$ cat src/rtl/cpu_types_pkg.sv
// rtl/cpu_types_pkg.sv - shared CPU datapath types for the register file write queue
package cpu_types_pkg;

    typedef logic [31:0] word_t;
    typedef logic [4:0]  regbits_t;

    typedef struct packed {
        regbits_t sel;
        word_t    dat;
    } wq_entry_t;

    localparam int WQ_DEPTH_DEFAULT = 4;

endpackage

$ cat src/rtl/wq_fifo.sv
// rtl/wq_fifo.sv - in-order storage/pointer/occupancy FIFO of write-queue entries
module wq_fifo
    import cpu_types_pkg::*;
#(
    parameter int DEPTH = WQ_DEPTH_DEFAULT
) (
    input  logic                          clk_i,
    input  logic                          rst_i,
    input  logic                          push_i,
    input  wq_entry_t                     push_entry_i,
    input  logic                          pop_i,
    output wq_entry_t                     head_entry_o,
    output logic                          full_o,
    output logic                          empty_o,
    output logic [$clog2(DEPTH+1)-1:0]    occ_o,
    output logic [$clog2(DEPTH)-1:0]      head_o,
    output wq_entry_t [DEPTH-1:0]         mem_o
);

    localparam int PW = $clog2(DEPTH);
    localparam int CW = $clog2(DEPTH+1);
    localparam logic [PW-1:0] PTR_ONE = PW'(1);
    localparam logic [CW-1:0] OCC_ONE = CW'(1);

    wq_entry_t [DEPTH-1:0] mem_q;
    logic [PW-1:0]         head_q, head_d;
    logic [PW-1:0]         tail_q, tail_d;
    logic [CW-1:0]         occ_q, occ_d;
    logic                  push_ok;
    logic                  pop_ok;

    assign full_o       = (occ_q == CW'(DEPTH));
    assign empty_o      = (occ_q == '0);
    assign push_ok      = push_i && !full_o;
    assign pop_ok       = pop_i && !empty_o;
    assign head_entry_o = mem_q[head_q];
    assign occ_o        = occ_q;
    assign head_o       = head_q;
    assign mem_o        = mem_q;

    // Next-state for pointers (power-of-two depth wraps naturally) and occupancy
    always_comb begin
        head_d = head_q;
        tail_d = tail_q;
        occ_d  = occ_q;
        if (push_ok) begin
            tail_d = tail_q + PTR_ONE;
        end
        if (pop_ok) begin
            head_d = head_q + PTR_ONE;
        end
        if (push_ok && !pop_ok) begin
            occ_d = occ_q + OCC_ONE;
        end else if (pop_ok && !push_ok) begin
            occ_d = occ_q - OCC_ONE;
        end
    end

    // Pointer and occupancy registers; reset discards all queued entries
    always_ff @(posedge clk_i or posedge rst_i) begin
        if (rst_i) begin
            head_q <= '0;
            tail_q <= '0;
            occ_q  <= '0;
        end else begin
            head_q <= head_d;
            tail_q <= tail_d;
            occ_q  <= occ_d;
        end
    end

    // Entry storage; contents are only meaningful below occupancy, so no reset
    always_ff @(posedge clk_i) begin
        if (push_ok) begin
            mem_q[tail_q] <= push_entry_i;
        end
    end

endmodule

$ cat src/rtl/regfile_write_queue.sv
// rtl/regfile_write_queue.sv - register file write queue with pending-write scoreboard (optional forwarding: REGFILE_WQ_FWD_EN)
module regfile_write_queue
    import cpu_types_pkg::*;
#(
    parameter int DEPTH = WQ_DEPTH_DEFAULT
) (
    input  logic                          CLK,
    input  logic                          RST,
    input  logic                          req_valid,
    output logic                          req_ready,
    input  regbits_t                      req_sel,
    input  word_t                         req_dat,
    input  logic                          drain_en,
    output logic                          rf_wen,
    output regbits_t                      rf_wsel,
    output word_t                         rf_wdat,
    input  regbits_t                      rsel1,
    input  regbits_t                      rsel2,
    output logic                          busy1,
    output logic                          busy2,
    output logic                          fwd1_valid,
    output word_t                         fwd1_dat,
    output logic                          fwd2_valid,
    output word_t                         fwd2_dat,
    output logic [$clog2(DEPTH+1)-1:0]    count
);

    localparam int PW    = $clog2(DEPTH);
    localparam int CNT_W = $clog2(DEPTH+1);
    localparam logic [CNT_W-1:0] CNT_ONE = CNT_W'(1);

    wq_entry_t             push_entry;
    wq_entry_t             head_entry;
    wq_entry_t [DEPTH-1:0] fifo_mem;
    logic [PW-1:0]         fifo_head;
    logic                  full;
    logic                  empty;
    logic                  push;
    logic                  pop;
    logic [CNT_W-1:0]      occ;
    logic [CNT_W-1:0]      cnt_q [32];
    logic [CNT_W-1:0]      cnt_d [32];

    // Writes to r0 are handshaken but never stored
    assign req_ready  = !full;
    assign push       = req_valid && !full && (req_sel != '0);
    assign pop        = rf_wen;
    assign push_entry = '{sel: req_sel, dat: req_dat};

    assign rf_wen  = !empty && drain_en;
    assign rf_wsel = rf_wen ? head_entry.sel : '0;
    assign rf_wdat = rf_wen ? head_entry.dat : '0;
    assign count   = occ;

    wq_fifo #(
        .DEPTH (DEPTH)
    ) u_fifo (
        .clk_i        (CLK),
        .rst_i        (RST),
        .push_i       (push),
        .push_entry_i (push_entry),
        .pop_i        (pop),
        .head_entry_o (head_entry),
        .full_o       (full),
        .empty_o      (empty),
        .occ_o        (occ),
        .head_o       (fifo_head),
        .mem_o        (fifo_mem)
    );

    // Pending-write counters: a matching push and pop in one cycle cancel out
    always_comb begin
        cnt_d = cnt_q;
        for (int r = 1; r < 32; r++) begin
            if (push && (req_sel == 5'(r)) && !(pop && (head_entry.sel == 5'(r)))) begin
                cnt_d[r] = cnt_q[r] + CNT_ONE;
            end else if (pop && (head_entry.sel == 5'(r)) && !(push && (req_sel == 5'(r)))) begin
                cnt_d[r] = cnt_q[r] - CNT_ONE;
            end
        end
        cnt_d[0] = '0;
    end

    // Scoreboard registers
    always_ff @(posedge CLK or posedge RST) begin
        if (RST) begin
            for (int r = 0; r < 32; r++) begin
                cnt_q[r] <= '0;
            end
        end else begin
            for (int r = 0; r < 32; r++) begin
                cnt_q[r] <= cnt_d[r];
            end
        end
    end

    assign busy1 = (rsel1 != '0) && (cnt_q[rsel1] != '0);
    assign busy2 = (rsel2 != '0) && (cnt_q[rsel2] != '0);

`ifdef REGFILE_WQ_FWD_EN
    word_t         fwd1_hit_dat;
    word_t         fwd2_hit_dat;
    logic [PW-1:0] idx;

    // Walk oldest to youngest over live entries so the youngest match wins
    always_comb begin
        fwd1_hit_dat = '0;
        fwd2_hit_dat = '0;
        idx          = fifo_head;
        for (int i = 0; i < DEPTH; i++) begin
            idx = fifo_head + PW'(i);
            if (CNT_W'(i) < occ) begin
                if (fifo_mem[idx].sel == rsel1) begin
                    fwd1_hit_dat = fifo_mem[idx].dat;
                end
                if (fifo_mem[idx].sel == rsel2) begin
                    fwd2_hit_dat = fifo_mem[idx].dat;
                end
            end
        end
    end

    assign fwd1_valid = busy1;
    assign fwd2_valid = busy2;
    assign fwd1_dat   = busy1 ? fwd1_hit_dat : '0;
    assign fwd2_dat   = busy2 ? fwd2_hit_dat : '0;
`else
    logic unused_fwd;
    assign unused_fwd = ^{fifo_mem, fifo_head};
    assign fwd1_valid = 1'b0;
    assign fwd2_valid = 1'b0;
    assign fwd1_dat   = '0;
    assign fwd2_dat   = '0;
`endif

endmodule

$ cat config.mk
export PLATFORM = ihp-sg13g2
export DESIGN_NAME = regfile_write_queue
export DESIGN_NICKNAME = d
export VERILOG_FILES = /design/src/rtl/cpu_types_pkg.sv /design/src/rtl/wq_fifo.sv /design/src/rtl/regfile_write_queue.sv
export SDC_FILE = /design/constraint.sdc
export NUM_CORES = 1
export LEC_CHECK = 0
export BUFFER_PORTS_ARGS = -buffer_cell sg13g2_buf_4
export CORE_MARGIN = 25
export CORE_UTILIZATION = 59
export DETAILED_ROUTE_END_ITERATION = 8
export PLACE_DENSITY = 0.87
export SLEW_MARGIN = 30
export SYNTH_ARGS = -nofsm -noshare
export SYNTH_HDL_FRONTEND = slang
export SYNTH_HIERARCHICAL = 1
export SYNTH_SLANG_ARGS = --single-unit
$ cat constraint.sdc
create_clock -name CLK -period 2.2 [get_ports CLK]
set_input_delay 0.22 -clock CLK [delete_from_list [all_inputs] [get_ports CLK]]
set_output_delay 0.22 -clock CLK [all_outputs]
set_load 0.005 [all_outputs]
$ cat ihp-sg13g2_excerpts/config.mk
# Excerpt of ihp-sg13g2/config.mk
# The design's config.mk overrides what is set with ?=.
export DONT_USE_CELLS += \
sg13g2_lgcp_1 \
sg13g2_sighold \
sg13g2_slgcp_1 \
sg13g2_dfrbp_2
export CORE_MARGIN ?= 17.5
export PLACE_DENSITY ?= 0.65
export MIN_ROUTING_LAYER    ?= Metal2
export MAX_ROUTING_LAYER    ?= Metal5
$ cat ihp-sg13g2_excerpts/tech.lef
# Excerpt of ihp-sg13g2/lef/sg13g2_tech.lef
LAYER Metal1
  TYPE ROUTING ;
  DIRECTION HORIZONTAL ;
  PITCH 0.42 ;
  WIDTH 0.16 ;
END Metal1
LAYER Metal2
  TYPE ROUTING ;
  DIRECTION VERTICAL ;
  PITCH 0.48 ;
  WIDTH 0.20 ;
END Metal2
LAYER Metal3
  TYPE ROUTING ;
  DIRECTION HORIZONTAL ;
  PITCH 0.42 ;
  WIDTH 0.20 ;
END Metal3
LAYER Metal4
  TYPE ROUTING ;
  DIRECTION VERTICAL ;
  PITCH 0.48 ;
  WIDTH 0.20 ;
END Metal4
LAYER Metal5
  TYPE ROUTING ;
  DIRECTION HORIZONTAL ;
  PITCH 0.42 ;
  WIDTH 0.20 ;
END Metal5
# Excerpt of ihp-sg13g2/lef/sg13g2_stdcell.lef
SITE CoreSite
  CLASS CORE ;
  SIZE 0.48 BY 3.78 ;
END CoreSite
$ cat ihp-sg13g2_excerpts/setRC.tcl
# Excerpt of ihp-sg13g2/setRC.tcl
# kohm/um and pF/um, for estimates until the routed wires are extracted.
set_layer_rc -layer Metal2 -resistance 2.53519E-03 -capacitance 1.69121E-04
set_layer_rc -layer Metal3 -resistance 1.54329E-03 -capacitance 1.82832E-04
set_layer_rc -layer Metal4 -resistance 6.31424E-04 -capacitance 1.66454E-04
set_layer_rc -layer Metal5 -resistance 6.84051E-04 -capacitance 8.57431E-05
set_wire_rc -signal -resistance 2.07259E-03 -capacitance 1.73072E-04
set_wire_rc -clock -resistance 2.48603E-03 -capacitance 1.44812E-04
$ cat ihp-sg13g2_excerpts/cells.lib
/* An excerpt, not the whole library; the values are those that the flow read. Cells: for some kinds
   of gate, the type with the most instances after synthesis (run 1). Some cells of the worst setup
   path after synthesis (run 1) are included. Delay tables are given for some arcs of that path, cut
   to the rows and columns near its slews and loads. Of an arc's conditions, only those that set its
   delay on the path are kept. The other tables are samples, cut to their first index points. Other
   cells, attributes and tables are omitted. */
/* ihp-sg13g2/lib/sg13g2_stdcell_typ_1p20V_25C.lib */
library (sg13g2_stdcell_typ_1p20V_25C) {
  delay_model : table_lookup;
  capacitive_load_unit (1,pf);
  leakage_power_unit : "1pW";
  time_unit : "1ns";
  voltage_unit : "1V";
  nom_temperature : 25;
  nom_voltage : 1.2;
  operating_conditions (sg13g2_stdcell_typ_1p20V_25C) {
    process : 1;
    temperature : 25;
    voltage : 1.2;
  }
  lu_table_template (TIMING_DELAY_7x7ds1) {
    variable_1 : input_net_transition;
    variable_2 : total_output_net_capacitance;
  }
  power_lut_template (passive_POWER_7x1ds1) {
    variable_1 : input_transition_time;
  }
  cell (sg13g2_buf_1) {
    area : 7.2576;
    pin (X) {
      direction : "output";
      function : "A";
      timing () {
        related_pin : "A";
        timing_sense : positive_unate;
        timing_type : combinational;
        cell_fall (TIMING_DELAY_7x7ds1) {
          index_1 ("0.0186, 0.0966, 0.174");
          index_2 ("0.001, 0.0234");
          values ( \
            "0.0526983, 0.107891", \
            "0.0854813, 0.142136", \
            "0.105421, 0.163464" \
          );
        }
      }
    }
    pin (A) {
      direction : "input";
      capacitance : 0.00226339;
    }
  }
  cell (sg13g2_dfrbpq_1) {
    area : 48.9888;
    cell_leakage_power : 510.516;
    pin (Q) {
      direction : "output";
      function : "IQ";
      timing () {
        related_pin : "CLK";
        timing_sense : non_unate;
        timing_type : rising_edge;
        cell_rise (TIMING_DELAY_7x7ds1) {
          index_1 ("0.0186, 0.0966");
          index_2 ("0.001, 0.0234");
          values ( \
            "0.156312, 0.221556", \
            "0.193883, 0.259702" \
          );
        }
      }
    }
    pin (CLK) {
      direction : "input";
      capacitance : 0.00276968;
      internal_power () {
        rise_power (passive_POWER_7x1ds1) {
          index_1 ("0.0186, 0.0966");
          values ( \
            "0.0110468, 0.0106605" \
          );
        }
      }
    }
    pin (D) {
      direction : "input";
      capacitance : 0.00141962;
    }
    pin (RESET_B) {
      direction : "input";
      capacitance : 0.00508666;
    }
    ff (IQ,IQN) {
      clear : "RESET_B'";
      clocked_on : "CLK";
      next_state : "D";
    }
  }
  cell (sg13g2_mux2_1) {
    area : 18.144;
    cell_leakage_power : 246.339;
    pin (X) {
      direction : "output";
      function : "(!S*A0)+(S*A1)";
    }
    pin (A0) {
      direction : "input";
      capacitance : 0.00278055;
    }
    pin (A1) {
      direction : "input";
      capacitance : 0.00288461;
    }
    pin (S) {
      direction : "input";
      capacitance : 0.00505031;
    }
  }
  cell (sg13g2_mux4_1) {
    area : 38.1024;
    pin (X) {
      direction : "output";
      function : "(A0*(!S0*!S1))+(A1*(S0*!S1))+(A2*(!S0*S1))+(A3*(S0*S1))";
      timing () {
        related_pin : "S0";
        timing_sense : negative_unate;
        timing_type : combinational;
        when : "(A2 * !A3 * S1)";
        cell_fall (TIMING_DELAY_7x7ds1) {
          index_1 ("0.0966, 0.174, 0.3294");
          index_2 ("0.001, 0.0234, 0.039");
          values ( \
            "0.234428, 0.315231, 0.355565", \
            "0.259685, 0.3404, 0.380296", \
            "0.296848, 0.377372, 0.417106" \
          );
        }
      }
    }
    pin (A0) {
      direction : "input";
      capacitance : 0.0027824;
    }
    pin (A1) {
      direction : "input";
      capacitance : 0.00275974;
    }
    pin (A2) {
      direction : "input";
      capacitance : 0.00278105;
    }
    pin (A3) {
      direction : "input";
      capacitance : 0.00284281;
    }
    pin (S0) {
      direction : "input";
      capacitance : 0.00824878;
    }
    pin (S1) {
      direction : "input";
      capacitance : 0.00501805;
    }
  }
  cell (sg13g2_nand3_1) {
    area : 9.072;
    pin (Y) {
      direction : "output";
      function : "!(A*B*C)";
      timing () {
        related_pin : "C";
        timing_sense : negative_unate;
        timing_type : combinational;
        cell_fall (TIMING_DELAY_7x7ds1) {
          index_1 ("0.0186, 0.0966");
          index_2 ("0.001, 0.0234");
          values ( \
            "0.0571511, 0.192513", \
            "0.0828929, 0.223763" \
          );
        }
      }
    }
    pin (A) {
      direction : "input";
      capacitance : 0.00287977;
    }
    pin (B) {
      direction : "input";
      capacitance : 0.00300949;
    }
    pin (C) {
      direction : "input";
      capacitance : 0.00297917;
    }
  }
  cell (sg13g2_nor2_1) {
    area : 7.2576;
    cell_leakage_power : 82.9235;
    pin (Y) {
      direction : "output";
      function : "!(A+B)";
    }
    pin (A) {
      direction : "input";
      capacitance : 0.00304068;
    }
    pin (B) {
      direction : "input";
      capacitance : 0.00291906;
    }
  }
  cell (sg13g2_nor4_1) {
    area : 10.8864;
    pin (Y) {
      direction : "output";
      function : "!(A+B+C+D)";
      timing () {
        related_pin : "C";
        timing_sense : negative_unate;
        timing_type : combinational;
        cell_rise (TIMING_DELAY_7x7ds1) {
          index_1 ("0.0186, 0.0966");
          index_2 ("0.001, 0.0234, 0.039");
          values ( \
            "0.0976314, 0.364548, 0.54786", \
            "0.121566, 0.390387, 0.574334" \
          );
        }
      }
    }
    pin (A) {
      direction : "input";
      capacitance : 0.00298675;
    }
    pin (B) {
      direction : "input";
      capacitance : 0.003003;
    }
    pin (C) {
      direction : "input";
      capacitance : 0.00297233;
    }
    pin (D) {
      direction : "input";
      capacitance : 0.00283259;
    }
  }
  cell (sg13g2_xnor2_1) {
    area : 14.5152;
    pin (Y) {
      direction : "output";
      function : "!(A^B)";
      timing () {
        related_pin : "B";
        timing_sense : positive_unate;
        timing_type : combinational;
        when : "A";
        cell_fall (TIMING_DELAY_7x7ds1) {
          index_1 ("0.0186, 0.0966, 0.174");
          index_2 ("0.001, 0.0234");
          values ( \
            "0.0719399, 0.16319", \
            "0.103958, 0.197621", \
            "0.124748, 0.219568" \
          );
        }
      }
    }
    pin (A) {
      direction : "input";
      capacitance : 0.00562179;
    }
    pin (B) {
      direction : "input";
      capacitance : 0.00508831;
    }
  }
}
== After elaboration in Yosys (flattened, before gate mapping) ==
Cells that the tools add are included.
Cells by class
  $mul: 0
  eq/ne operators: 63
  divide/modulo/power cells: 0
  $lt $le $gt $ge: 5
  shifts and indexed selects: 0
  mux-type cells: 77
  reduce and logical (&&, ||, !) cells: 238
  bitwise logic cells: 2
  add/sub/neg operators: 66
Operators with widths (count)
  $mux 3: 68
  $eq 5x5->1 const B: 32
  $bwmux 148: 1
  $logic_and 1x1->1: 134
  $add 3x1->3 const B: 32
  $sub 3x1->3 const B: 32
  $eq 5x4->1 const B: 16
  $bmux 37 s2: 1
  $demux 37 s2: 1
  $mux 37: 2
  $logic_not 1->1: 66
  $reduce_bool 2->1: 32
  $eq 5x3->1 const B: 8
  $mux 32: 1
  $bmux 3 s5: 2
  $eq 5x2->1 const B: 4
  $reduce_bool 5->1: 3
  $ge 6x6->1 const B: 2
  $not 5->6: 2
  $eq 5x1->1 const B: 2
  $lt 2x3->1 const B: 2
  $reduce_bool 3->1: 2
  $mux 5: 1
  $add 2x1->2 const B: 2
  3 further kinds: 3
Storage, ports and cells
  bits in registers: 248
  latch bits: 0
  memories kept: 0
  bits of input ports: 51
  RAM bits: 0
  bits in read-only memories: 0
  logic and storage cells: 493

== Depth between registers and ports, before layout ==
Gate-level depths: netlist (run 1).
  word-level depth: 9
  mapped depth: 11

== By module ==
The synthesis (run 1) kept the hierarchy.
By module, submodules not included
  wq_fifo: area each 12729.8 µm², sequential area each 7593.3 µm², instances 1, cells each 410
  regfile_write_queue: area each 11599.9 µm², sequential area each 4556.0 µm², instances 1, cells each 782

== Least setup slack after synthesis (run 1) ==
No wires, ideal clock.
  kind: flip-flop to flip-flop
  start: reg u_fifo.head_q[0], in the netlist u_fifo/head_o[0]
  end: reg cnt_q[77] (netlist name)
  data arrival time: 1.545 ns
  path slack: 0.533 ns
  library setup time: 0.122 ns
  data required time: 2.078 ns
  stages on the path, launching flop included: 12
  cells stage by stage: dfrbpq_1 > buf_1 > buf_2 > mux4_1 > buf_4 > nor2_1 > nand3_1 > or2_1 > buf_1 > nor4_1 > a21oi_1 > xnor2_1
RTL lines
  start, declared: line wq_fifo.sv:26  | logic [PW-1:0] head_q, head_d;
  start signal, assigned: line wq_fifo.sv:62  | head_q <= '0;
  start signal, assigned: line wq_fifo.sv:66  | head_q <= head_d;
  end signal, assigned by index: line regfile_write_queue.sv:92  | cnt_q[r] <= cnt_d[r];
  end, declared: line regfile_write_queue.sv:41  | logic [CNT_W-1:0] cnt_q [32];

== Use of the excerpt's cells after synthesis (run 1) ==
Cells by type
  dfrbpq_1: count 248, area 12149.2 µm²
  nor2_1: count 129, area 936.2 µm²
  mux2_1: count 121, area 2195.4 µm²
  buf_1: count 93, area 675.0 µm²
  xnor2_1: count 73, area 1059.6 µm²
  mux4_1: count 42, area 1600.3 µm²
  nor4_1: count 14, area 152.4 µm²
  nand3_1: count 12, area 108.9 µm²
  types not in the excerpt (32): count 460, area 5452.7 µm²
  total: count 1192, area 24329.7 µm²

== Slew, load and delay along the worst setup path after synthesis (run 1) ==
No wires, ideal clock.
Launch
  kind: flip-flop to flip-flop
  clock arrival at the launching flip-flop: 0.0000 ns
Arc by arc
  dfrbpq_1: pins CLK -> Q, transitions rise -> rise, input transition 0.0000 ns, fanout 1, load 0.0023 pF, cell delay 0.1511 ns
  buf_1: pins A -> X, transitions rise -> rise, input transition 0.0221 ns, fanout 3, load 0.0092 pF, cell delay 0.0752 ns
  buf_2: pins A -> X, transitions rise -> rise, input transition 0.0474 ns, fanout 10, load 0.0983 pF, cell delay 0.2125 ns
  mux4_1: pins S0 -> X, transitions rise -> fall, input transition 0.2082 ns, fanout 1, load 0.0036 pF, cell delay 0.2770 ns
  buf_4: pins A -> X, transitions fall -> fall, input transition 0.0428 ns, fanout 7, load 0.0201 pF, cell delay 0.0874 ns
  nor2_1: pins A -> Y, transitions fall -> rise, input transition 0.0310 ns, fanout 2, load 0.0062 pF, cell delay 0.0764 ns
  nand3_1: pins C -> Y, transitions rise -> fall, input transition 0.0781 ns, fanout 5, load 0.0139 pF, cell delay 0.1570 ns
  or2_1: pins A -> X, transitions fall -> fall, input transition 0.1419 ns, fanout 1, load 0.0022 pF, cell delay 0.1377 ns
  buf_1: pins A -> X, transitions fall -> fall, input transition 0.0278 ns, fanout 4, load 0.0141 pF, cell delay 0.0890 ns
  nor4_1: pins C -> Y, transitions fall -> rise, input transition 0.0528 ns, fanout 1, load 0.0030 pF, cell delay 0.1314 ns
  a21oi_1: pins B1 -> Y, transitions rise -> fall, input transition 0.1158 ns, fanout 1, load 0.0051 pF, cell delay 0.0618 ns
  xnor2_1: pins B -> Y, transitions fall -> fall, input transition 0.0533 ns, fanout 1, load 0.0014 pF, cell delay 0.0879 ns
At the end point
  data arrival time: 1.5446 ns
  data required time: 2.0778 ns
  path slack: 0.5332 ns

==> flow_results.org, run 1 <==
** Yosys
- Syn Area/Cell :: ~20 µm²
- Post-Synthesis Cells :: about 1,200
- Summing every instance area after synthesis gives between 20,000 and 25,000 µm².
- Synth top area cells :: sg13g2_dfrbpq_1 50%, sg13g2_mux2_1 9.0%, sg13g2_mux4_1 6.6%, sg13g2_mux2_2 4.7%, sg13g2_xnor2_1 4.4%
- Register area share after synthesis :: 0.499
- Yosys warns :: 4
- Cell accounting for the most synthesized area :: sg13g2_dfrbpq_1
- Share of Yosys cell area claimed by the top area cell type :: 0.499
- The netlist uses 40 different library cells.
- Flip-flop and latch count after synthesis :: roughly 250

** Critical path
- In this design, the critical path's most frequently occurring cell is sg13g2_nor2b_1.
- Reg2Reg Capture Point :: cnt_q[34]$_DFFE_PP0P_
- Last element of the critical path :: cnt_q[34]$_DFFE_PP0P_
- In this run the worst setup path begins at u_fifo/head_o[0]$_DFFE_PP0P_.
- Crit path launch type :: flip-flop
- On the worst path, the slowest cell contributes a delay of 0.43 ns.
- Arrival time reported for the critical path endpoint :: about 2.2 ns
- For this design, the slowest cell found on the critical path is sg13g2_mux4_1.
- Reg-to-reg setup timing slack :: ~0.16 ns
- Worst Setup Path Type :: reg2reg
- The worst setup path is captured at a flip-flop.
- Walking the worst path, the cells encountered are mux4_1 -> nor2b_1 -> nand3_1 -> nor2_1 -> nor2b_1 -> mux2_1 -> xor2_1.
- Reg2Reg Depth :: 7
- Maximum fanout along the worst path :: 8
- Required time reported for the critical path endpoint :: 2.36 ns
- Worst r2r src :: u_fifo/head_o[0]$_DFFE_PP0P_

** STA
- Finish-stage setup viols :: 0
- Worst relative slew slack :: 0.803
- Adding up every negative setup slack in the final design gives 0 ns.
- At the pin with the least slew margin, the transition time is just under 0.5 ns.
- Maximum clock frequency :: just under 500 MHz
- Of the available clock period, the critical path in the final layout requires 0.925.
- The clock period could shrink to 2.04 ns.
- The hold violation total from the final report is 0.
- Max Transition Viols Final :: 0
- Setup repair after global routing left no endpoint under its margin.
- Worst setup skew after layout :: 0.00625 ns
- The max-fanout violation count came to 0.

** Run
- Number of max-capacitance violations reported :: 0

** Floorplanning
- For this configuration, the core starts out at a cell density of 0.600.
- Num rows :: 53
- Floorplan die width :: about 250 µm
- The die is between 200 and 300 µm tall.
- between 150 and 200 I/O pins were placed.
- Count of inserted tapcells :: 0
- The die covers around 64,000 µm².
- The core region is between 40,000 and 50,000 µm².

** CTS
- In this run the post-CTS setup repair buffer count came out at 0.
- Once the clock tree was built, the resizer swapped 0 gates to a different size.
- Clock latency of the later-clocked register in the worst-skew pair :: a little under 0.3 ns
- CTS tree :: done
- Counting the buffers created by CTS gives 40.
- Root buffer cell :: sg13g2_buf_8
- For this design, the sink count on the clock tree is 248.
- The H-tree was split into 3 levels.
- Number of buffers added to fix hold violations after cts :: 0
- The clock passes through at most 3 buffers.
- Clock-pin slew reported for the worst setup and hold paths after clock tree synthesis :: ~0.030 ns

** Route
- Via count :: approximately 9,100
- Number of DRC markers after the initial detailed-route iteration :: approximately 580
- The first TritonRoute pass finished after 4 iterations.
- Remaining antenna violation count :: 0
- Wires add up to between 40,000 and 50,000 µm.
- Post-detailed-route DRC marker count :: 0
- After detailed routing, the average wire length per cell comes to slightly above 30 µm.
- Using the TritonRoute via totals, the vias-per-cell ratio works out to 6.09.

** Min path
- The worst hold path was traced through 2 stages.
- In this run the worst hold path is classified as in2reg.

** Power and ir drop
- The analysis attributes to cell leakage a power of ~1 µW.
- Maximum ir drop on the vdd rail :: 28.1 mV
- Power density normalized to cell area :: between 600 and 700 nW/µm²

** GRT
- Across every metal layer, demand over resource in global routing totals 0.0906.
- The via count of the first global-routing pass came to approximately 9,400.
- Maximum number of pins on one net before global-route repair :: 9
- The initial antenna violation count is 0.
- The first global-routing pass estimated slightly below 70,000 µm of wire.
- Overflow after GRT :: 0

** Cells and area
- Compared with the post-synthesis result, the final layout area differs by 15.9%.
- In the final layout, the share of cells above drive strength 1 is 0.147.
- Final core utilization :: 0.695
- 0 antenna diodes ended up in the layout.
- Post-layout nets :: about 1,500
- In the layout the commonest cells are 248 x sg13g2_dfrbpq_1, 148 x sg13g2_tiehi, 129 x sg13g2_nor2_1.
- Leading cell type in the layout, fill and taps excluded :: sg13g2_dfrbpq_1

** Outcome
- Run status :: complete, no violations

** Placement
- Estimated wirelength of the detail-placed design :: 34,600 µm
- Routability-driven placement finished with a final weighted congestion of just over 0.5.
- Buffers placed on the I/O ports in this run total 94.
worst min path at each step:
stage                                       endpoint  slack (ns)             startpoint
after detailed placement       cnt_q[62]$_DFFE_PP0P_        0.27  cnt_q[62]$_DFFE_PP0P_
after CTS                 u_fifo/mem_o[63]$_DFFE_PP_        0.11            req_dat[26]
after floorplan                cnt_q[62]$_DFFE_PP0P_        0.26  cnt_q[62]$_DFFE_PP0P_
final                     u_fifo/mem_o[99]$_DFFE_PP_        0.13            req_dat[25]
after global routing      u_fifo/mem_o[98]$_DFFE_PP_        0.09            req_dat[24]
after global placement         cnt_q[62]$_DFFE_PP0P_        0.27  cnt_q[62]$_DFFE_PP0P_
stage by stage:
| stage | total power, µW | cells | area, µm² | setup WS (ns) | hold slack [ns] |
|---|---|---|---|---|---|
| after floorplan | 14300 | 1404 | 25900 | 0.167 | 0.256 |
| after global placement | 15600 | 1452 | 26500 | 0.305 | 0.266 |
| after detailed placement | 15900 | 1452 | 26500 | 0.219 | 0.272 |
| after CTS | 19600 | 1493 | 28200 | 0.142 | 0.107 |
| after global routing | 20400 | 1493 | 28200 | 0.0249 | 0.0925 |
| final | 19600 | 1493 | 28200 | 0.164 | 0.133 |
synthesized netlist by cell type (all sizes together):
library cell,number
nor2,132
buf,127
o21ai,11
a22oi,36
nand3,12
inv,18
nand4,9
nor4,15
xor2,33
nand3b,4
nand2b,15
nand2,18
and4,1
tielo,1
or3,2
mux4,42
a21o,3
or4,1
and2,73
tiehi,1
a21oi,23
nor3,40
xnor2,73
dfrbpq,248
and3,2
a221oi,7
or2,15
mux2,178
nor2b,52
report_power, final:
group / switching, µW / internal [µW]
Sequential: 1140 / 9170
Combinational: 2240 / 3350
Clock: 1280 / 2410
Total: 4660 / 14900
worst max-delay path, delay by kind of cell, from the launching register on:
family                    cells  cell delay, ns
xor gates and xnor gates      1            0.12
DFF                           1            0.38
and+or+nand+nor               4            0.81
muxes                         2            0.58
metal layers:
| layer | GRT usage | up-vias | wire length (µm) |
|---|---|---|---|
| Metal4 | 0.00603 | 2 | 1660 |
| Metal2 | 0.235 | 4160 | 25400 |
| Metal3 | 0.133 | 220 | 18000 |
| Metal1 | - | 4708 | - |
| Metal5 | 0 | - | 16 |
state kept, by name, summed over array words and instances (netlist names):
signal,count
u_fifo/mem_o,148
u_fifo/head_o,2
u_fifo/tail_q,2
cnt_q,93
u_fifo/occ_o,3
cell families after synthesis:
logic type / Yosys count / share of synthesized area
AOI/OAI and AO/OA: 80 / 0.0345
other: 2 / 0.000597
xor gates and xnor gates: 106 / 0.0632
DFF: 248 / 0.499
and+or+nand+nor: 391 / 0.142
muxes: 220 / 0.203
buffers and inverters: 145 / 0.0577
final cells by class:
class / instances / area, µm²
repair buffers: 175 / 1970
clock buffers: 41 / 1660
multi-input cells: 797 / 10800
inverters: 18 / 107
fillers: 1700 / 12400
tie cells: 214 / 1550
flip-flops and latches: 248 / 12100
Power figures use the tool's default switching activity.
==> run 2, diff against run 1 <==
CORE_MARGIN = 30   (was 25)
==> flow_results.org, run 2 (synthesis results as in run 1) <==
** CTS
- CTS tree :: done
- Number of setup buffers added after CTS :: 0 (unchanged)
- Number of buffers added by the clock tree synthesis step :: 40 (unchanged)
- The tree is rooted in a sg13g2_buf_8.
- The maximum clock insertion buffer count was 3 (unchanged).
- The H-tree level count came to 3 (unchanged).
- The clock transition time at the flip-flop clock pins of the worst setup and hold paths came to 0.02 ns (about the same).
- The clock latency of the later-clocked register in the worst-skew pair was 0.30 ns (about the same).
- The total number of clock tree sinks was 248 (unchanged).

** Placement
- Count of placed standard cells including taps :: 1,449 (-0.21%)
- Final Wtd Congestion :: 0.529 (+3.3%)
- Input/output buffers :: 94 (unchanged)
- The post-detailed-placement half-perimeter wirelength came to 36,000 µm (+4.1%).

** GRT
- The first-pass GRT wire length was 69,700 µm (+1.8%).
- The initial antenna violation count is 0 (unchanged).
- Overflow after GRT :: 0 (unchanged)
- The via count of the first global-routing pass is 9,531 (+1.0%).
- Total track usage :: 0.0865 (-0.00416)
- The maximum number of pins on one net before global-route repair came to 9 (unchanged).

** Cells and area
- In the layout the commonest cells are 248 x sg13g2_dfrbpq_1, 148 x sg13g2_tiehi, 129 x sg13g2_nor2_1.
- Register Area :: 12,100 µm² (unchanged)
- Post-layout nets :: 1,542 (-0.19%)
- The non-filler instance count after layout is 1,490 (-0.20%).
- The number of flip-flops in the largest register came to 148 (unchanged).
- Leading cell type in the layout, fill and taps excluded :: sg13g2_dfrbpq_1
- # fillers :: 1,726 (+1.5%)
- Area occupied by multi-input gates :: 10,800 µm² (unchanged)
- The fraction of final layout cells with drive strength greater than 1 was 0.147 (+0.000295).
- The layout overhead on the synthesized area came to 15.8% (about the same).
- Diode insertion count for antenna repair :: 0 (unchanged)

** Route
- The number of iterations in the first detailed-routing pass is 5 (+1).
- Mean routed wirelength per cell :: 30.8 µm (+1.9%)
- Remaining antenna violation count :: 0 (unchanged)
- Routed WL :: 45,900 µm (+1.7%)
- Number of DRC markers after the initial detailed-route iteration :: 641 (+9.9%)
- Via count :: 9,168 (+0.86%)
- Post-detailed-route DRC marker count :: 0 (unchanged)
- The ratio of routed vias to standard cells came to 6.15 (+1.1%).

** STA
- Setup repair after global routing missed its margin :: no
- Worst-Margin Slew :: 0.446 ns (-0.0477 ns)
- The worst-case hold slack was 0.132 ns (-0.00153 ns).
- Finish-stage setup viols :: 0 (unchanged)
- The max-fanout violation count came to 0 (unchanged).
- The shortest period the worst path allows was 2.05 ns (+0.0136 ns).
- Maximum clock frequency :: 488 MHz (-0.66%)
- The ratio of final minimum period to clock period was 0.932 (+0.00618).
- Worst setup skew after layout :: 0.00741 ns (+0.00116 ns)
- Max Transition Viols Final :: 0 (unchanged)
- The setup TNS after final layout came to 0 ns (unchanged).
- The hold violation total from the final report is 0 (unchanged).
- The worst max-slew margin expressed relative to the limit was 0.822 (+0.0190).

** Run
- The number of maximum-capacitance violations came to 0 (unchanged).

** Floorplanning
- Die boundary height :: 263 µm (+4.0%)
- Die Area :: 69,200 µm² (+8.1%)
- Floorplan die width :: 263 µm (+4.0%)
- The number of placement rows is 53 (unchanged).
- The placeable core area is 40,600 µm² (unchanged).
- The number of primary I/O pins came to 161 (unchanged).
- Count of inserted tapcells :: 0 (unchanged)
- The initial core utilization came to 0.600 (unchanged).

** Power and ir drop
- The power per standard cell area came to 695 nW/µm² (about the same).
- Switching fraction of total power :: 0.238 (-0.000425)
- The peak supply drop was 9.46 mV (-66%).
- Internal Dissipation :: 14,900 µW (about the same)
- Fraction of power consumed by combinational cells :: 0.286 (about the same)
- The reported net switching power was 4650 µW (-0.29%).
- The share of power burned in registers is 0.527 (about the same).
- The portion of total power attributed to the clock network came to 0.188 (about the same).
- The static leakage came to 0.991 µW (-0.57%).

** Critical path
- The endpoint identified for the worst register-to-register timing path is cnt_q[22]$_DFFE_PP0P_.
- Maximum fanout along the worst path :: 7 (-1)
- Worst Setup Path Type :: reg2out
- Worst r2r src :: u_fifo/head_o[0]$_DFFE_PP0P_
- Setup crit end kind :: output pin
- The depth of the worst register-to-register path is 7 (unchanged).
- Crit path launch type :: flip-flop
- The critical path data required time came to 1.98 ns (-0.38 ns).
- Launch point of the worst path :: u_fifo/head_o[0]$_DFFE_PP0P_
- Last element of the critical path :: rf_wdat[2]
- The setup slack of the worst register-to-register path came to 0.24 ns (+0.08 ns).
- The worst endpoint data arrival time came to 1.83 ns (-0.37 ns).

** Min path
- The tightest min-delay check is of the in2reg type.

** Outcome
- Run status :: complete, no violations
-- run 2: changes by cell type in the layout (fill, tap and decap cells not counted), sizes merged --
cell and delta:
buf -3
-- run 2: cell type report --
type                    count  share of cell area
clock buffers              41              0.0591
inverters                  18             0.00380
multi-input cells         797               0.382
flip-flops and latches    248               0.431
tie cells                 214              0.0551
repair buffers            172              0.0688
-- run 2: routing by layer --
| layer | track usage | share of wire | wire [µm] | vias up |
|---|---|---|---|---|
| Metal3 | 0.127 | 0.41 | 18600 | 248 |
| Metal4 | 0.00361 | 0.036 | 1660 | 2 |
| Metal5 | 0 | 0.00013 | 6 | - |
| Metal2 | 0.225 | 0.56 | 25600 | 4228 |
| Metal1 | - | - | - | 4690 |
-- run 2: worst min-delay path by stage --
stage                     startpoint                     endpoint  cells past startpoint
6_report                  req_dat[2]    u_fifo/mem_o[2]$_DFFE_PP_                      2
3_5_place_dp   cnt_q[83]$_DFFE_PP0P_        cnt_q[83]$_DFFE_PP0P_                      1
2_1_floorplan  cnt_q[62]$_DFFE_PP0P_        cnt_q[62]$_DFFE_PP0P_                      1
3_3_place_gp   cnt_q[62]$_DFFE_PP0P_        cnt_q[62]$_DFFE_PP0P_                      1
4_1_cts                   req_dat[7]  u_fifo/mem_o[118]$_DFFE_PP_                      2
5_1_grt                   req_dat[8]   u_fifo/mem_o[82]$_DFFE_PP_                      2
-- run 2: worst max-delay path: stages, from the launching register on --
cell             delay (ns)
sg13g2_dfrbpq_1        0.35
sg13g2_buf_1           0.32
sg13g2_buf_1           0.38
sg13g2_mux4_1          0.32
sg13g2_and2_1          0.09
sg13g2_buf_4           0.08
-- run 2: power groups by stage --
stage,Clock (µW),Sequential (µW),Combinational [µW]
after global routing,3860,10500,6050
after detailed placement,0,10300,5540
after floorplan,0,9880,4440
after CTS,3700,10300,5610
final,3670,10300,5590
after global placement,0,10200,5390
-- run 2: per-stage QoR --
step | worst slack (ns) | power (µW) | instance area [µm²] | utilization
after CTS | 0.00181 | 19600 | 28200 | 0.694
after global placement | 0.362 | 15600 | 26500 | 0.653
final | 0.150 | 19600 | 28200 | 0.694
after floorplan | 0.167 | 14300 | 25900 | -
after detailed placement | 0.331 | 15900 | 26500 | 0.653
after global routing | 0.0175 | 20400 | 28200 | 0.694
-- run 2: repair_timing --
action                     in CTS  in global routing
resized for setup               0                  2
hold buffers                    0                  0
setup endpoints to repair       0                 13
==> run 3, diff against run 2 <==
TNS_END_PERCENT = 1   (was not set)
clock period = 2.1 ns   (was 2.2 ns; I/O delays follow)
==> flow_results.org, run 3 (synthesis results as in run 1) <==
** Outcome
- Run status :: complete, no violations

** Min path
- Depth of the worst hold-timing path :: 2 (unchanged)
- Hold crit path type :: in2reg
- The path with the worst hold slack has its endpoint at u_fifo/mem_o[97]$_DFFE_PP_.
- Hold path start :: req_dat[23]

** Critical path
- CP max-delay cell :: sg13g2_dfrbpq_1
- The critical path goes through buf_1 -> mux4_1 -> or2_1 -> buf_1 -> nor2_1 -> nor2b_1 -> mux2_1 -> xor2_1.
- STA classifies the critical path startpoint as a flip-flop.
- In this design, the largest share of critical-path delay is due to simple AND/OR/NAND/NOR gates.
- The startpoint identified for the worst register-to-register timing path is u_fifo/head_o[1]$_DFFE_PP0P_.
- The worst endpoint data arrival time came to 2.09 ns (+0.26 ns).
- CP peak stage delay :: 0.28 ns (-0.10 ns)
- The depth of the worst register-to-register path came to 8 (+1).
- Required time reported for the critical path endpoint :: 2.26 ns (+0.28 ns)
- Number of buffer and inverter instances along the worst setup path :: 2 (-1)
- Launch point of the worst path :: u_fifo/head_o[1]$_DFFE_PP0P_
- Reg2Reg Capture Point :: cnt_q[46]$_DFFE_PP0P_
- The logic depth of the worst setup path including buffers was 8 (+3).
- The setup slack of the worst register-to-register path came to 0.16 ns (-0.08 ns).
- The critical-path maximum fanout is 8 (+1).
- The critical path is of the reg2reg type.
- Setup crit end kind :: flip-flop
- Most common cell on crit path :: sg13g2_buf_1

** Floorplanning
- The initial core utilization is 0.600 (unchanged).
- The placeable core area is 40,600 µm² (unchanged).
- Die Area :: 69,200 µm² (unchanged)
- The number of placement rows was 53 (unchanged).
- Floorplan die width :: 263 µm (unchanged)
- The number of primary I/O pins is 161 (unchanged).
- The tapcell count was 0 (unchanged).
- Die boundary height :: 263 µm (unchanged)

** STA
- Worst-Margin Slew :: 0.477 ns (+0.0310 ns)
- In the finished design, the share of the clock period the worst path needs comes to 0.923.
- Finish-stage setup viols :: 0 (unchanged)
- Based on the critical path, the design can be clocked at up to 516 MHz.
- Setup repair after global routing missed its margin :: no
- Final setup margin :: 0.162 ns (+0.0114 ns)
- Post-route minimum period :: 1.94 ns
- The worst max-slew margin expressed relative to the limit was 0.810 (-0.0123).
- Setup TNS :: 0 ns (unchanged)
- Worst setup skew after layout :: 0.00487 ns (-0.00254 ns)
- Worst hold margin :: 0.121 ns (-0.0106 ns)
- Number of max-fanout violations in the final report :: 0 (unchanged)
- Hold Violations, Final :: 0 (unchanged)
- Max Transition Viols Final :: 0 (unchanged)

** Cells and area
- In the layout the commonest cells are 247 x sg13g2_dfrbpq_1, 148 x sg13g2_tiehi, 129 x sg13g2_nor2_1.
- The number of flip-flops in the largest register came to 148 (unchanged).
- Diode insertion count for antenna repair :: 0 (unchanged)
- From synthesis to final layout, the design area changed by 16.0%.
- Post-layout nets :: 1,544 (+0.13%)
- # fillers :: 1,729 (+0.17%)
- Final core utilization :: 0.696 (+0.00125)
- Leaving out fill and tap cells, the most frequent cell in the layout is sg13g2_dfrbpq_1.
- The fraction of final layout cells with drive strength greater than 1 was 0.156 (+0.00919).

** Route
- Routed WL :: 45,300 µm (-1.3%)
- Post-detailed-route DRC marker count :: 0 (unchanged)
- The vias after detailed routing came to 9,112 (-0.61%).
- The wire length per cell was 30.4 µm (-1.4%).
- The antenna violation net count after detailed routing is 0 (unchanged).
- The ratio of routed vias to standard cells was 6.11 (-0.74%).
- The number of iterations in the first detailed-routing pass was 5 (unchanged).
- The first-iteration detailed-routing DRC count was 529 (-17%).

** Power and ir drop
- Internal Dissipation :: 15,700 µW (+4.9%)
- The total chip power was 20,500 µW (+4.7%).
- The share of power burned in registers was 0.526 (about the same).
- Leak pwr :: 0.986 µW (-0.41%)
- The peak supply drop came to 7.57 mV (-20%).
- The portion of total power attributed to the clock network was 0.189 (about the same).
- The switching share of total power came to 0.236 (-0.00123).
- The power per standard cell area is 726 nW/µm² (+4.5%).
- Fraction of power consumed by combinational cells :: 0.285 (about the same)
- Switching power total :: 4840 µW (+4.2%)

** GRT
- The residual overflow from global routing was 0 (unchanged).
- The via count of the first global-routing pass is 9,447 (-0.88%).
- The total track usage was 0.0851 (-0.00134).
- Antenna violations before repair :: 0 (unchanged)
- Maximum number of pins on one net before global-route repair :: 9 (unchanged)
- First-pass GRT wire length :: 68,700 µm (-1.5%)

** CTS
- Deepest clock path buffer count :: 3 (unchanged)
- The total number of clock tree sinks was 248 (unchanged).
- Clock latency of the later-clocked register in the worst-skew pair :: 0.29 ns (about the same)
- Level count of the clock H-tree :: 3 (unchanged)
- Root buffer cell :: sg13g2_buf_8
- Number of buffers added by the clock tree synthesis step :: 40 (unchanged)
- Clock-pin slew reported for the worst setup and hold paths after clock tree synthesis :: 0.03 ns (about the same)
- CTS tree :: done

** Placement
- The worst slack after detailed placement came to 0.207 ns (-0.124 ns).
- The final weighted congestion in routability-driven placement came to 0.530 (+0.30%).
- Estimated wirelength of the detail-placed design :: 35,800 µm (-0.66%)
- Input/output buffers :: 94 (unchanged)

** Run
- The number of maximum-capacitance violations was 0 (unchanged).
## run 3: routing by layer
metal,wire length [µm],share of wire,GRT usage,vias up
Metal1,-,-,-,4684
Metal2,25400,0.56,0.222,4171
Metal3,18400,0.41,0.126,254
Metal4,1480,0.033,0.00180,3
Metal5,24,0.00053,0,-
## run 3: repair_timing
item                                    in CTS  in global routing
hold buffers                                 0                  0
resized for setup                            2                  5
setup buffers                                0                  0
endpoints found under the setup margin      14                 16
## run 3: how the worst max path moves through the flow
| stage | end |
|---|---|
| 2_1_floorplan | cnt_q[0]$_DFFE_PP0P_ |
| 3_5_place_dp | cnt_q[46]$_DFFE_PP0P_ |
| 3_3_place_gp | cnt_q[49]$_DFFE_PP0P_ |
| 4_1_cts | rf_wdat[3] |
| 6_report | cnt_q[46]$_DFFE_PP0P_ |
| 5_1_grt | u_fifo/mem_o[30]$_DFFE_PP_ |
## run 3: power by group through the flow
stage | clock network [µW] | logic, µW | registers [µW]
6_report | 3870 | 5850 | 10800
3_3_place_gp | 0 | 5660 | 10700
5_1_grt | 4070 | 6320 | 11000
3_5_place_dp | 0 | 5800 | 10800
4_1_cts | 3890 | 5860 | 10800
2_1_floorplan | 0 | 4650 | 10400
## run 3: through the flow
stage	instance area (µm²)	instances
2_1_floorplan	25900	1404
3_3_place_gp	26500	1451
3_5_place_dp	26500	1451
4_1_cts	28200	1492
5_1_grt	28200	1492
6_report	28200	1492
## run 3: area by class of cell
class | count | area (µm²) | share of cell area
tie | 214 | 1550 | 0.0550
clock buffer | 41 | 1660 | 0.0589
multi-input combinational | 797 | 10800 | 0.382
sequential | 248 | 12200 | 0.431
timing repair buffer | 174 | 1980 | 0.0701
inverter | 18 | 107 | 0.00379
